`src/rtl/ppi_sync_ports_if.sv`:
```
// CPU-side register bus of the ppi_sync_ports peripheral.
// The master drives the strobes, address and write data. The slave returns read data and the bus drive enable.
interface ppi_sync_ports_if #(
    parameter int PORT_W = 8,
    parameter int ADDR_W = 3
);
    logic              cs_n;
    logic              rd_n;
    logic              wr_n;
    logic [ADDR_W-1:0] addr;
    logic [PORT_W-1:0] din;
    logic [PORT_W-1:0] dout;
    logic              dout_oe;

    modport master (output cs_n, rd_n, wr_n, addr, din, input dout, dout_oe);
    modport slave  (input cs_n, rd_n, wr_n, addr, din, output dout, dout_oe);
endinterface

```
`src/rtl/ppi_sync_ports.sv`:
```
// Synchronous multi-port PPI: general-purpose ports with direction registers, a strobed input on port 0 and a strobed output on port 1.
// Optional macro PPI_BSR_EN makes a write to STATUS perform a bit set/reset on the last port.
module ppi_sync_ports #(
    parameter int PORT_W    = 8,
    parameter int NUM_PORTS = 3,
    parameter int ADDR_W    = 3
) (
    input  logic                          clk,
    input  logic                          reset,
    ppi_sync_ports_if.slave               bus,
    input  logic [NUM_PORTS*PORT_W-1:0]   port_in,
    output logic [NUM_PORTS*PORT_W-1:0]   port_out,
    output logic [NUM_PORTS*PORT_W-1:0]   port_oe,
    input  logic                          stb_n,
    output logic                          ibf,
    input  logic                          ack_n,
    output logic                          obf_n,
    output logic                          intr
);

    localparam logic [ADDR_W-1:0] CTRL_ADDR = ADDR_W'(2*NUM_PORTS);
    localparam logic [ADDR_W-1:0] STAT_ADDR = ADDR_W'(2*NUM_PORTS+1);

    typedef logic [NUM_PORTS-1:0][PORT_W-1:0] port_vec_t;

    logic              rd_act_q, rd_act_d, wr_act_q, wr_act_d;
    logic              rd_prev_q, rd_prev_d, wr_prev_q, wr_prev_d;
    logic [ADDR_W-1:0] addr_q, addr_d;
    logic [PORT_W-1:0] din_q, din_d;
    port_vec_t         port_in_q, port_in_d;
    port_vec_t         data_q, data_d;
    port_vec_t         dir_q, dir_d;
    logic [3:0]        ctrl_q, ctrl_d;
    logic [PORT_W-1:0] latch_a_q, latch_a_d;
    logic              ibf_q, ibf_d, obf_n_q, obf_n_d, intr_q, intr_d;
    logic [PORT_W-1:0] dout_q, dout_d;
    logic              stb_s1_q, stb_s1_d, stb_s2_q, stb_s2_d, stb_prev_q, stb_prev_d;
    logic              ack_s1_q, ack_s1_d, ack_s2_q, ack_s2_d, ack_prev_q, ack_prev_d;

    logic              rd_fire, wr_fire, stb_fall, ack_fall;
    logic              mode_a, mode_b, intr_a, intr_b;
    logic [PORT_W-1:0] rd_data;

    // Bus strobes are single-shot: only the first registered active cycle acts
    assign rd_fire  = rd_act_q & ~rd_prev_q;
    assign wr_fire  = wr_act_q & ~wr_prev_q;
    assign stb_fall = stb_prev_q & ~stb_s2_q;
    assign ack_fall = ack_prev_q & ~ack_s2_q;
    assign mode_a   = ctrl_q[0];
    assign mode_b   = ctrl_q[1];
    assign intr_a   = mode_a & ctrl_q[2] & ibf_q;
    assign intr_b   = mode_b & ctrl_q[3] & obf_n_q;

    always_comb begin
        rd_act_d   = ~bus.cs_n & ~bus.rd_n;
        wr_act_d   = ~bus.cs_n & ~bus.wr_n;
        rd_prev_d  = rd_act_q;
        wr_prev_d  = wr_act_q;
        addr_d     = bus.addr;
        din_d      = bus.din;
        port_in_d  = port_in;
        stb_s1_d   = stb_n;
        stb_s2_d   = stb_s1_q;
        stb_prev_d = stb_s2_q;
        ack_s1_d   = ack_n;
        ack_s2_d   = ack_s1_q;
        ack_prev_d = ack_s2_q;
        data_d     = data_q;
        dir_d      = dir_q;
        ctrl_d     = ctrl_q;
        latch_a_d  = latch_a_q;
        ibf_d      = ibf_q;
        obf_n_d    = obf_n_q;
        dout_d     = dout_q;
        rd_data    = '0;

        for (int i = 0; i < NUM_PORTS; i++) begin
            if (addr_q == ADDR_W'(i))
                rd_data = (data_q[i] & dir_q[i]) | (port_in_q[i] & ~dir_q[i]);
            if (addr_q == ADDR_W'(NUM_PORTS + i))
                rd_data = dir_q[i];
        end
        if (addr_q == '0 && mode_a)
            rd_data = latch_a_q;
        if (addr_q == CTRL_ADDR)
            rd_data = PORT_W'(ctrl_q);
        if (addr_q == STAT_ADDR)
            rd_data = PORT_W'({intr_b, intr_a, ~obf_n_q, ibf_q});
        if (rd_fire)
            dout_d = rd_data;

        if (wr_fire) begin
            for (int i = 0; i < NUM_PORTS; i++) begin
                if (addr_q == ADDR_W'(i))
                    data_d[i] = din_q;
                if (addr_q == ADDR_W'(NUM_PORTS + i))
                    dir_d[i] = din_q;
            end
            if (addr_q == CTRL_ADDR)
                ctrl_d = din_q[3:0];
`ifdef PPI_BSR_EN
            // Out-of-range bit indices simply match no bit of the port
            if (addr_q == STAT_ADDR) begin
                for (int b = 0; b < PORT_W; b++) begin
                    if (din_q[$clog2(PORT_W):1] == ($clog2(PORT_W))'(b))
                        data_d[NUM_PORTS-1][b] = din_q[0];
                end
            end
`endif
        end

        // A strobe edge beats a coincident clearing read
        if (!mode_a) begin
            ibf_d = 1'b0;
        end else if (stb_fall) begin
            ibf_d     = 1'b1;
            latch_a_d = port_in_q[0];
        end else if (rd_fire && addr_q == '0) begin
            ibf_d = 1'b0;
        end

        // A write beats a coincident acknowledge
        if (!mode_b)
            obf_n_d = 1'b1;
        else if (wr_fire && addr_q == ADDR_W'(1))
            obf_n_d = 1'b0;
        else if (ack_fall)
            obf_n_d = 1'b1;

        intr_d = (ctrl_d[0] & ctrl_d[2] & ibf_d) | (ctrl_d[1] & ctrl_d[3] & obf_n_d);
    end

    always_ff @(posedge clk) begin
        if (reset) begin
            rd_act_q   <= 1'b0;
            wr_act_q   <= 1'b0;
            rd_prev_q  <= 1'b0;
            wr_prev_q  <= 1'b0;
            addr_q     <= '0;
            din_q      <= '0;
            port_in_q  <= '0;
            data_q     <= '0;
            dir_q      <= '0;
            ctrl_q     <= '0;
            latch_a_q  <= '0;
            ibf_q      <= 1'b0;
            obf_n_q    <= 1'b1;
            intr_q     <= 1'b0;
            dout_q     <= '0;
            stb_s1_q   <= 1'b1;
            stb_s2_q   <= 1'b1;
            stb_prev_q <= 1'b1;
            ack_s1_q   <= 1'b1;
            ack_s2_q   <= 1'b1;
            ack_prev_q <= 1'b1;
        end else begin
            rd_act_q   <= rd_act_d;
            wr_act_q   <= wr_act_d;
            rd_prev_q  <= rd_prev_d;
            wr_prev_q  <= wr_prev_d;
            addr_q     <= addr_d;
            din_q      <= din_d;
            port_in_q  <= port_in_d;
            data_q     <= data_d;
            dir_q      <= dir_d;
            ctrl_q     <= ctrl_d;
            latch_a_q  <= latch_a_d;
            ibf_q      <= ibf_d;
            obf_n_q    <= obf_n_d;
            intr_q     <= intr_d;
            dout_q     <= dout_d;
            stb_s1_q   <= stb_s1_d;
            stb_s2_q   <= stb_s2_d;
            stb_prev_q <= stb_prev_d;
            ack_s1_q   <= ack_s1_d;
            ack_s2_q   <= ack_s2_d;
            ack_prev_q <= ack_prev_d;
        end
    end

    assign port_out    = data_q;
    assign port_oe     = dir_q;
    assign ibf         = ibf_q;
    assign obf_n       = obf_n_q;
    assign intr        = intr_q;
    assign bus.dout    = dout_q;
    assign bus.dout_oe = rd_act_q;

endmodule

```
`src/flat_wrapper.sv`:
```
// flat-port wrapper written by rule: the top's interface ports become plain ports
module ppi_sync_ports_flat 
#(
    parameter int PORT_W    = 8,
    parameter int NUM_PORTS = 3,
    parameter int ADDR_W    = 3
)
  (clk, reset, port_in, port_out, port_oe, stb_n, ibf, ack_n, obf_n, intr, bus_cs_n, bus_rd_n, bus_wr_n, bus_addr, bus_din, bus_dout, bus_dout_oe);
  ppi_sync_ports_if #(.PORT_W(PORT_W), .ADDR_W(ADDR_W)) bus_i ();
  input  logic clk;
  input  logic reset;
  input  logic [NUM_PORTS*PORT_W-1:0] port_in;
  output logic [NUM_PORTS*PORT_W-1:0] port_out;
  output logic [NUM_PORTS*PORT_W-1:0] port_oe;
  input  logic stb_n;
  output logic ibf;
  input  logic ack_n;
  output logic obf_n;
  output logic intr;
  input wire logic [$bits(bus_i.cs_n)-1:0] bus_cs_n;
  input wire logic [$bits(bus_i.rd_n)-1:0] bus_rd_n;
  input wire logic [$bits(bus_i.wr_n)-1:0] bus_wr_n;
  input wire logic [$bits(bus_i.addr)-1:0] bus_addr;
  input wire logic [$bits(bus_i.din)-1:0] bus_din;
  output wire logic [$bits(bus_i.dout)-1:0] bus_dout;
  output wire logic [$bits(bus_i.dout_oe)-1:0] bus_dout_oe;
  assign bus_i.cs_n = bus_cs_n;
  assign bus_i.rd_n = bus_rd_n;
  assign bus_i.wr_n = bus_wr_n;
  assign bus_i.addr = bus_addr;
  assign bus_i.din = bus_din;
  assign bus_dout = bus_i.dout;
  assign bus_dout_oe = bus_i.dout_oe;
  ppi_sync_ports #(.PORT_W(PORT_W), .NUM_PORTS(NUM_PORTS), .ADDR_W(ADDR_W)) u_core (.clk(clk), .reset(reset), .bus(bus_i), .port_in(port_in), .port_out(port_out), .port_oe(port_oe), .stb_n(stb_n), .ibf(ibf), .ack_n(ack_n), .obf_n(obf_n), .intr(intr));
endmodule
```
`config.mk`:
```
export PLATFORM = asap7
export DESIGN_NAME = ppi_sync_ports_flat
export DESIGN_NICKNAME = d
export VERILOG_FILES = /design/src/rtl/ppi_sync_ports_if.sv /design/src/rtl/ppi_sync_ports.sv /design/src/flat_wrapper.sv
export SDC_FILE = /design/constraint.sdc
export NUM_CORES = 1
export LEC_CHECK = 0
export ABC_AREA = 1
export BUFFER_PORTS_ARGS = -buffer_cell BUFx3_ASAP7_75t_R
export CAP_MARGIN = 20
export CORE_ASPECT_RATIO = 1.75
export CORE_UTILIZATION = 57
export CORNER = TC
export CTS_CLUSTER_DIAMETER = 25
export DETAILED_ROUTE_END_ITERATION = 8
export PLACE_DENSITY = 0.83
export SETUP_SLACK_MARGIN = 20.0
export SKIP_CTS_REPAIR_TIMING = 1
export SYNTH_ARGS = -nofsm -noshare
export SYNTH_HDL_FRONTEND = slang
export SYNTH_SLANG_ARGS = --single-unit
```
`constraint.sdc`:
```
# times in ps, capacitances in fF
create_clock -name clk -period 370 [get_ports clk]
set_clock_uncertainty 20 [all_clocks]
set_input_delay 0 -clock clk [delete_from_list [all_inputs] [get_ports clk]]
set_output_delay 0 -clock clk [all_outputs]
set_load 1 [all_outputs]
```
[Word level (Yosys, flattened, before mapping)]
Index checks and enable logic that the tools add are counted.
Operators by class
  equality and inequality tests: 7
  mux-type cells: 17
  bitwise logic cells: 35
  reduce and logical (&&, ||, !) cells: 11
Operator list (count)
  2-to-1 mux 8 bit: 9
  bitwise AND 8 bit: 6
  inverter 8 bit: 3
  OR 8 bit: 3
  bitwise AND 1 bit: 14
  AND reduction 2 bit: 7
  == test 3 bit (second input constant): 4
  2-to-1 mux 4 bit: 2
  inverter 1 bit: 8
  == test 3 x 2 -> 1 bit (second input constant): 2
  2-to-1 mux 1 bit: 6
  == test 3 x 1 -> 1 bit (second input constant): 1
  logical AND 1 bit: 3
  logical NOT 3 bit: 1
  OR 1 bit: 1
Word-level totals
  register bits after elaboration: 116
  input port bits: 42
  output and inout bits: 60

[Longest topological paths before layout]
Gate-level depths: netlist of the first run.
  depth in word-level cells: 12
  mapped depth: 9

[Least setup slack after synthesis of the first run]
No wires, ideal clock.
  kind: register -> register
  start point: register u_core.addr_q[2]
  end point: register u_core.dir_q, in the netlist u_core.port_oe[7]
  library setup time: 20.2 ps
  arrival time: 246.7 ps
  slack: 83.1 ps
  stages on the path, launching flop included: 7
  path buffers: 2
  cells stage by stage: DFFHQNx1 BUFx6f NAND2x1 NOR2x2 BUFx4f NAND2x1 OA211x2
Between the ends
  cells in the longest elaborated chain, start to end: 2
RTL lines
  from (decl): RTL line ppi_sync_ports.sv:28  | logic [ADDR_W-1:0] addr_q, addr_d;
  from (signal assigned): RTL line ppi_sync_ports.sv:161  | addr_q <= addr_d;
  == test 3 x 2 -> 1 bit: RTL line ppi_sync_ports.sv:96  | if (addr_q == ADDR_W'(NUM_PORTS + i))
  AND reduction 2 bit (no source line)
  to (signal assigned): RTL line ppi_sync_ports.sv:165  | dir_q <= dir_d;
  to (decl): RTL line ppi_sync_ports.sv:32  | port_vec_t dir_q, dir_d;
Every way passes these cells.
A chain may end at the register's enable or synchronous reset.

[Worst setup path in the final report of the first run]
  start point: register u_core.addr_q[2]
  end point: register u_core.data_q, in the netlist u_core.port_out[2]
Between the ends
  cells in the longest elaborated chain, start to end: 2
RTL lines
  logical NOT 3 bit: RTL line ppi_sync_ports.sv:94  | if (addr_q == ADDR_W'(i))
  AND reduction 2 bit (no source line)
  to (signal assigned): RTL line ppi_sync_ports.sv:164  | data_q <= data_d;
  to (decl): RTL line ppi_sync_ports.sv:31  | port_vec_t data_q, data_d;
Every way passes these cells.

==> impl_metrics.py, run 1 <==
metrics = {
    "sta": {
        "worst_pin_slew_ps": 134,
        "post-route-period-util_pct": 91.9,
        "drv_slew": 0,
        "setup_viol": 0,
        "finalHoldViolations": 24,
        "period_minus_slack_ps": 340,
        "max_freq_mhz": 2940,
        "slew_headroom_pct": 58.1,
        "hold_slack_ps": -34.2,
        "rsz0062_at_grt": "no",
        "final.setup.worst_slack_ps": 30.2,
        "finalSetupTns_ps": 0,
    },
    "global_route": {
        "use_m4_pct": 3.13,
        "top_usage_layer": "M3",
        "grt_overflow": 0,
        "grt_max_degree": 39,
        "grt_pass1_vias": 5218,
        "globalRouteTotalUtil_pct": 10.6,
        "use_m3_pct": 24.0,
        "use_m2_pct": 20.3,
        "grt_pass1_wl_mm": 2.56,
    },
    "clock_tree": {
        "cts-htree-levels": 4,
        "cts-root-buf": "BUFx4",
        "cts_sinks": 116,
        "cts_buffer_depth": 2,
        "cts_tree": "built",
        "cts_buffers": 17,
        "insertion_delay_ps": 84,
        "clk_pin_slew_ps": 14,
    },
    "power_and_ir_drop": {
        "ir_drop_uv": 4440,
        "p_leak_nw": 105,
        "power_density_nw_per_um2": 9110,
    },
    "outcome": {
        "status": "finished, violations left",
        "violations": "hold timing",
    },
    "finish": {
        "antenna-diode-count": 0,
        "fillers": 576,
        "drive_gt1_share_pct": 49.2,
        "finalNetCount": 929,
        "area_delta_synth_final_pct": 37.2,
    },
    "worst_setup_path": {
        "crit_arrival_ps": 394,
        "required_ps": 424,
        "worstRegToRegCells": 5,
        "timing.rr.end": "u_core.port_out[2]$_SDFFE_PP0P_",
        "worst_setup_path_end_kind": "flip-flop",
        "reg2reg_slack_ps": 30,
        "startpoint_type": "flip-flop",
        "crit_path_max_fanout": 16,
        "critical_path_class": "flip-flop to flip-flop",
        "r2r-start": "u_core.addr_q[2]$_SDFF_PP0_",
    },
    "route": {
        "drt.antenna.violating_nets": 0,
        "wirelength_mm": 1.88,
        "drt_iter0_drc": 139,
        "firstDrtPassIters": 4,
        "drc": 0,
        "avgViaCountPerCell": 6.14,
        "vias": 6218,
        "detail_route.wl_per_cell_um": 1.85,
    },
    "synth": {
        "yosys_warnings": 1,
        "synthTopCellsByCount": "DFFHQNx1 (116), NAND2x1 (109), INVx1 (93)",
        "synth_cell_type_count": 29,
        "yosys-top-cells-area": "DFFHQNx1 (43%), NAND2x1 (12%), OA211x2 (7.1%)",
        "syn_area_per_cell_um2": 0.128,
        "ys_seq_area_share_pct": 43.1,
        "netlist_instances": 612,
        "syn_area_um2": 78.5,
        "ys_ff_latch": 116,
        "ys.flop_type": "DFFHQNx1",
        "synth_area_leader_cell": "DFFHQNx1",
        "ys_async_sr_fraction_pct": 0,
        "syn-num-nets": 654,
        "synth_top_area_share_pct": 43.1,
        "synth.most_common_cell": "DFFHQNx1",
    },
    "place": {
        "gp_congestion": 0.576,
        "port-buffer-count": 101,
        "dp_slack_ps": 40.9,
        "hpwlAfterDp_mm": 1.27,
    },
    "hold_path": {
        "hold_depth": 5,
        "hold_start": "port_in[21]",
        "worstHoldPathType": "primary input to flip-flop",
        "hold_path_end": "u_core.port_in_q[21]$_SDFF_PP0_",
    },
    "floorplan": {
        "num_rows": 57,
        "dieArea_um2": 191,
        "die-width_um": 10.9,
        "io_pins": 102,
        "fp.dieH_um": 17.5,
        "start_util_pct": 57.9,
        "coreArea_um2": 135,
    },
    "run": {
        "maxCapViolations": 0,
    },
}
==> how the worst max path moves through the flow <==
| stage | startpoint | endpoint | slack (ps) | cells after the start |
|---|---|---|---|---|
| floorplan | u_core.addr_q[2]$_SDFF_PP0_ | u_core.port_oe[7]$_SDFFE_PP0P_ | 83 | 6 |
| global route | u_core.addr_q[1]$_SDFF_PP0_ | u_core.port_out[17]$_SDFFE_PP0P_ | 23 | 6 |
| detailed placement | u_core.addr_q[2]$_SDFF_PP0_ | u_core.port_out[1]$_SDFFE_PP0P_ | 41 | 4 |
| global placement | u_core.addr_q[2]$_SDFF_PP0_ | u_core.port_out[0]$_SDFFE_PP0P_ | 45 | 4 |
| finish | u_core.addr_q[2]$_SDFF_PP0_ | u_core.port_out[2]$_SDFFE_PP0P_ | 30 | 5 |
| CTS | u_core.addr_q[2]$_SDFF_PP0_ | u_core.port_out[2]$_SDFFE_PP0P_ | 37 | 5 |
==> critical path, cell delays in order (launching register included) <==
cell and delay [ps]:
DFFHQNx1 102, INVx2 51, NOR2x2 40, NAND2x2 54, NAND2x1 16, OA211x2 38
==> sequential cells by signal, summed over array words and instances (netlist names), 3 cells and up <==
| name | cells |
|---|---|
| u_core.ctrl_q | 4 |
| u_core.din_q | 8 |
| u_core.addr_q | 3 |
| u_core.latch_a_q | 8 |
| u_core.bus.dout | 8 |
| u_core.port_oe | 24 |
| u_core.port_in_q | 24 |
| u_core.port_out | 24 |
==> cell families after synthesis <==
logic type	count (synthesis)	share of synthesized area, %
buffers and inverters	123	8.60
DFF	116	43.1
and+or+nand+nor	241	29.5
AOI/OAI and AO/OA	132	18.9
==> cells in the final DEF (no fill, tap or decap), types with 23 or more instances in the layout <==
cell type	instances
AOI21x1	24
DFFHQNx1	116
NOR2x1	52
OA211x2	48
NAND2x1	109
BUFx2	174
INVx1	92
BUFx3	107
OAI21x1	23
AND2x2	41
==> layer usage <==
metal	vias up	wire (um)
M4	78	128
M6	0	0
M2	3309	602
M1	2487	-
M5	0	75
M7	-	0
M3	344	1070
==> area by class of cell <==
class	instances	area (um2)	share of cell area (%)
Clock buffer	28	5.83	5.41
Multi-Input combinational cell	373	37.9	35.2
Tap cell	114	3.32	3.09
Clock inverter	3	0.219	0.203
Timing Repair Buffer	280	22.1	20.5
Inverter	99	4.49	4.17
Sequential cell	116	33.8	31.4
==> where the power goes <==
group / switching (mW) / internal (mW)
registers: 0.00985 / 0.383
logic: 0.0457 / 0.0563
clock network: 0.156 / 0.330
==> through the flow <==
stage | instance area, um2 | std cells | hold slack [ps] | utilization (%) | total power, mW
global placement | 89.2 | 811 | 2.01 | 65.9 | 0.473
CTS | 95.3 | 842 | -85.7 | 70.3 | 0.950
floorplan | 78.5 | 612 | -13.0 | - | 0.453
global route | 108 | 1013 | -36.1 | 79.5 | 0.998
detailed placement | 89.2 | 811 | 2.57 | 65.9 | 0.474
finish | 108 | 1013 | -34.2 | 79.5 | 0.981
Note: power is estimated with default switching activity, not from simulation.
==> run 2, diff against run 1 <==
--- a/config.mk
+++ b/config.mk
@@ -6,14 +6,14 @@
 export NUM_CORES = 1
 export LEC_CHECK = 0
 export ABC_AREA = 1
-export BUFFER_PORTS_ARGS = -buffer_cell BUFx3_ASAP7_75t_R
 export CAP_MARGIN = 20
 export CORE_ASPECT_RATIO = 1.75
-export CORE_UTILIZATION = 57
+export CORE_UTILIZATION = 63
 export CORNER = TC
 export CTS_CLUSTER_DIAMETER = 25
 export DETAILED_ROUTE_END_ITERATION = 8
-export PLACE_DENSITY = 0.83
+export DONT_BUFFER_PORTS = 1
+export PLACE_DENSITY = 0.81
 export SETUP_SLACK_MARGIN = 20.0
 export SKIP_CTS_REPAIR_TIMING = 1
 export SYNTH_ARGS = -nofsm -noshare
==> impl_metrics.py, run 2 (synthesis gave the netlist of run 1 again) <==
metrics = {
    "place": {
        "hpwlAfterDp_mm": 1.22,
        "port-buffer-count": 0,
        "gp_congestion": 0.558,
        "dp_slack_ps": 49.9,
    },
    "clock_tree": {
        "cts_buffers": 17,
        "cts_buffer_depth": 2,
        "insertion_delay_ps": 85,
        "cts-root-buf": "BUFx4",
        "clk_pin_slew_ps": 15,
        "cts_tree": "built",
        "cts-htree-levels": 4,
        "cts_sinks": 116,
    },
    "worst_setup_path": {
        "crit_path_max_fanout": 8,
        "crit_start": "u_core.addr_q[0]$_SDFF_PP0_",
        "worst-path-buf-inv": 3,
        "worst_setup_path_end_kind": "flip-flop",
        "crit_chain": "BUFx3 -> NAND3x2 -> NOR2x2 -> INVx2 -> OA21x2 -> OAI21x1 -> AOI21x1 -> BUFx2",
        "slowest_delay_ps": 80,
        "critical_path_class": "flip-flop to flip-flop",
        "crit_arrival_ps": 390,
        "r2r-start": "u_core.addr_q[0]$_SDFF_PP0_",
        "slowest_stage": "DFFHQNx1",
        "startpoint_type": "flip-flop",
        "required_ps": 420,
        "cp_top_family": "buffers and inverters",
    },
    "floorplan": {
        "dieArea_um2": 175,
        "num_rows": 54,
        "start_util_pct": 64.3,
        "coreArea_um2": 122,
        "io_pins": 102,
        "die-width_um": 10.4,
        "fp.dieH_um": 16.8,
    },
    "run": {
        "maxCapViolations": 0,
    },
    "route": {
        "avgViaCountPerCell": 6.44,
        "detail_route.wl_per_cell_um": 2.02,
        "wl_m2_um": 551,
        "wirelength_mm": 1.78,
        "dr_wl_m4_um": 156,
        "drc": 0,
        "firstDrtPassIters": 4,
        "drt_iter0_drc": 120,
        "m3_length_mm": 1.00,
        "vias": 5681,
        "drt.antenna.violating_nets": 0,
    },
    "sta": {
        "worst_pin_slew_ps": 150,
        "max_freq_mhz": 2940,
        "post-route-period-util_pct": 91.9,
        "hold_slack_ps": -68.0,
        "slew_headroom_pct": 53.0,
        "rsz0062_at_grt": "no",
        "drv_slew": 0,
        "final.setup.worst_slack_ps": 30.0,
        "period_minus_slack_ps": 340,
        "finalSetupTns_ps": 0,
        "setup_viol": 0,
        "finalHoldViolations": 27,
    },
    "global_route": {
        "grt_pass1_vias": 4821,
        "grt_pass1_wl_mm": 2.44,
        "grt_max_degree": 44,
        "globalRouteTotalUtil_pct": 11.2,
        "grt_overflow": 0,
    },
    "finish": {
        "finalNetCount": 803,
        "layout_common_cells": "BUFx2 (149), DFFHQNx1 (116), NAND2x1 (109)",
        "fillers": 547,
        "regArea_um2": 33.8,
        "area_delta_synth_final_pct": 23.4,
        "layout_commonest_cell": "BUFx2",
        "antenna-diode-count": 0,
        "drive_gt1_share_pct": 41.0,
        "multiInputGateArea_um2": 37.9,
    },
    "outcome": {
        "status": "finished, violations left",
        "violations": "hold timing",
    },
    "power_and_ir_drop": {
        "pwr-share-comb_pct": 8.6,
        "p_leak_nw": 88.3,
        "p_sw_share_pct": 22.6,
        "power_mw": 0.971,
        "power_density_nw_per_um2": 10000,
        "ir_drop_uv": 3530,
        "clockPowerShare_pct": 51.1,
        "p_int_mw": 0.752,
        "seqPwrFrac_pct": 40.3,
        "p_switching_mw": 0.220,
    },
    "hold_path": {
        "worstHoldPathType": "primary input to flip-flop",
        "hold_start": "port_in[11]",
    },
}
-- run 2: cell types whose count changed in the layout (fill, tap and decap cells not counted), sizes merged --
cell / delta
BUF: -129
INV: +4
-- run 2: worst min-delay path, delay by kind of cell --
| kind | cells | cell delay, ps |
|---|---|---|
| buffers and inverters | 2 | 32 |
| AND/OR/NAND/NOR | 1 | 18 |
-- run 2: worst paths after layout --
| path | slack [ps] | end | depth (start not counted) |
|---|---|---|---|
| max | 30 | u_core.bus.dout[4]$_SDFFE_PP0P_ | 8 |
| min | -68 | u_core.port_in_q[11]$_SDFF_PP0_ | 3 |
| max reg2reg | 30 | u_core.bus.dout[4]$_SDFFE_PP0P_ | 8 |
| min reg2reg | 27 | u_core.ack_prev_d$_SDFF_PP1_ | 1 |
-- run 2: cell type report --
cell class	count	share of cell area [%]
well taps	108	3.25
repair buffers	154	11.7
flip-flops and latches	116	34.9
multi-input cells	373	39.1
inverters	99	4.63
clock buffers	25	5.81
clock inverters	7	0.587
-- run 2: power groups by stage --
stage / Clock (mW) / Sequential [mW] / Combinational [mW]
final: 0.497 / 0.392 / 0.0831
after global routing: 0.507 / 0.392 / 0.0869
after CTS: 0.494 / 0.392 / 0.0554
after detailed placement: 0 / 0.402 / 0.0551
after global placement: 0 / 0.402 / 0.0544
after floorplan: 0 / 0.401 / 0.0528
-- run 2: layer usage --
metal | part of all wire (%) | global-route usage (%)
M2 | 31 | 20.5
M6 | 0 | 0
M5 | 4.0 | 3.72
M4 | 8.7 | 4.73
M7 | 0 | 0
M3 | 56 | 25.3
-- run 2: through the flow --
| step | hold WS (ps) | std cells | area, um2 | utilization, % |
|---|---|---|---|---|
| finish | -68.0 | 882 | 96.9 | 79.4 |
| global route | -70.2 | 882 | 96.9 | 79.4 |
| CTS | -111 | 734 | 86.1 | 70.6 |
| detailed placement | -22.9 | 702 | 79.9 | 65.5 |
| global placement | -23.2 | 702 | 79.9 | 65.5 |
| floorplan | -13.0 | 612 | 78.5 | - |
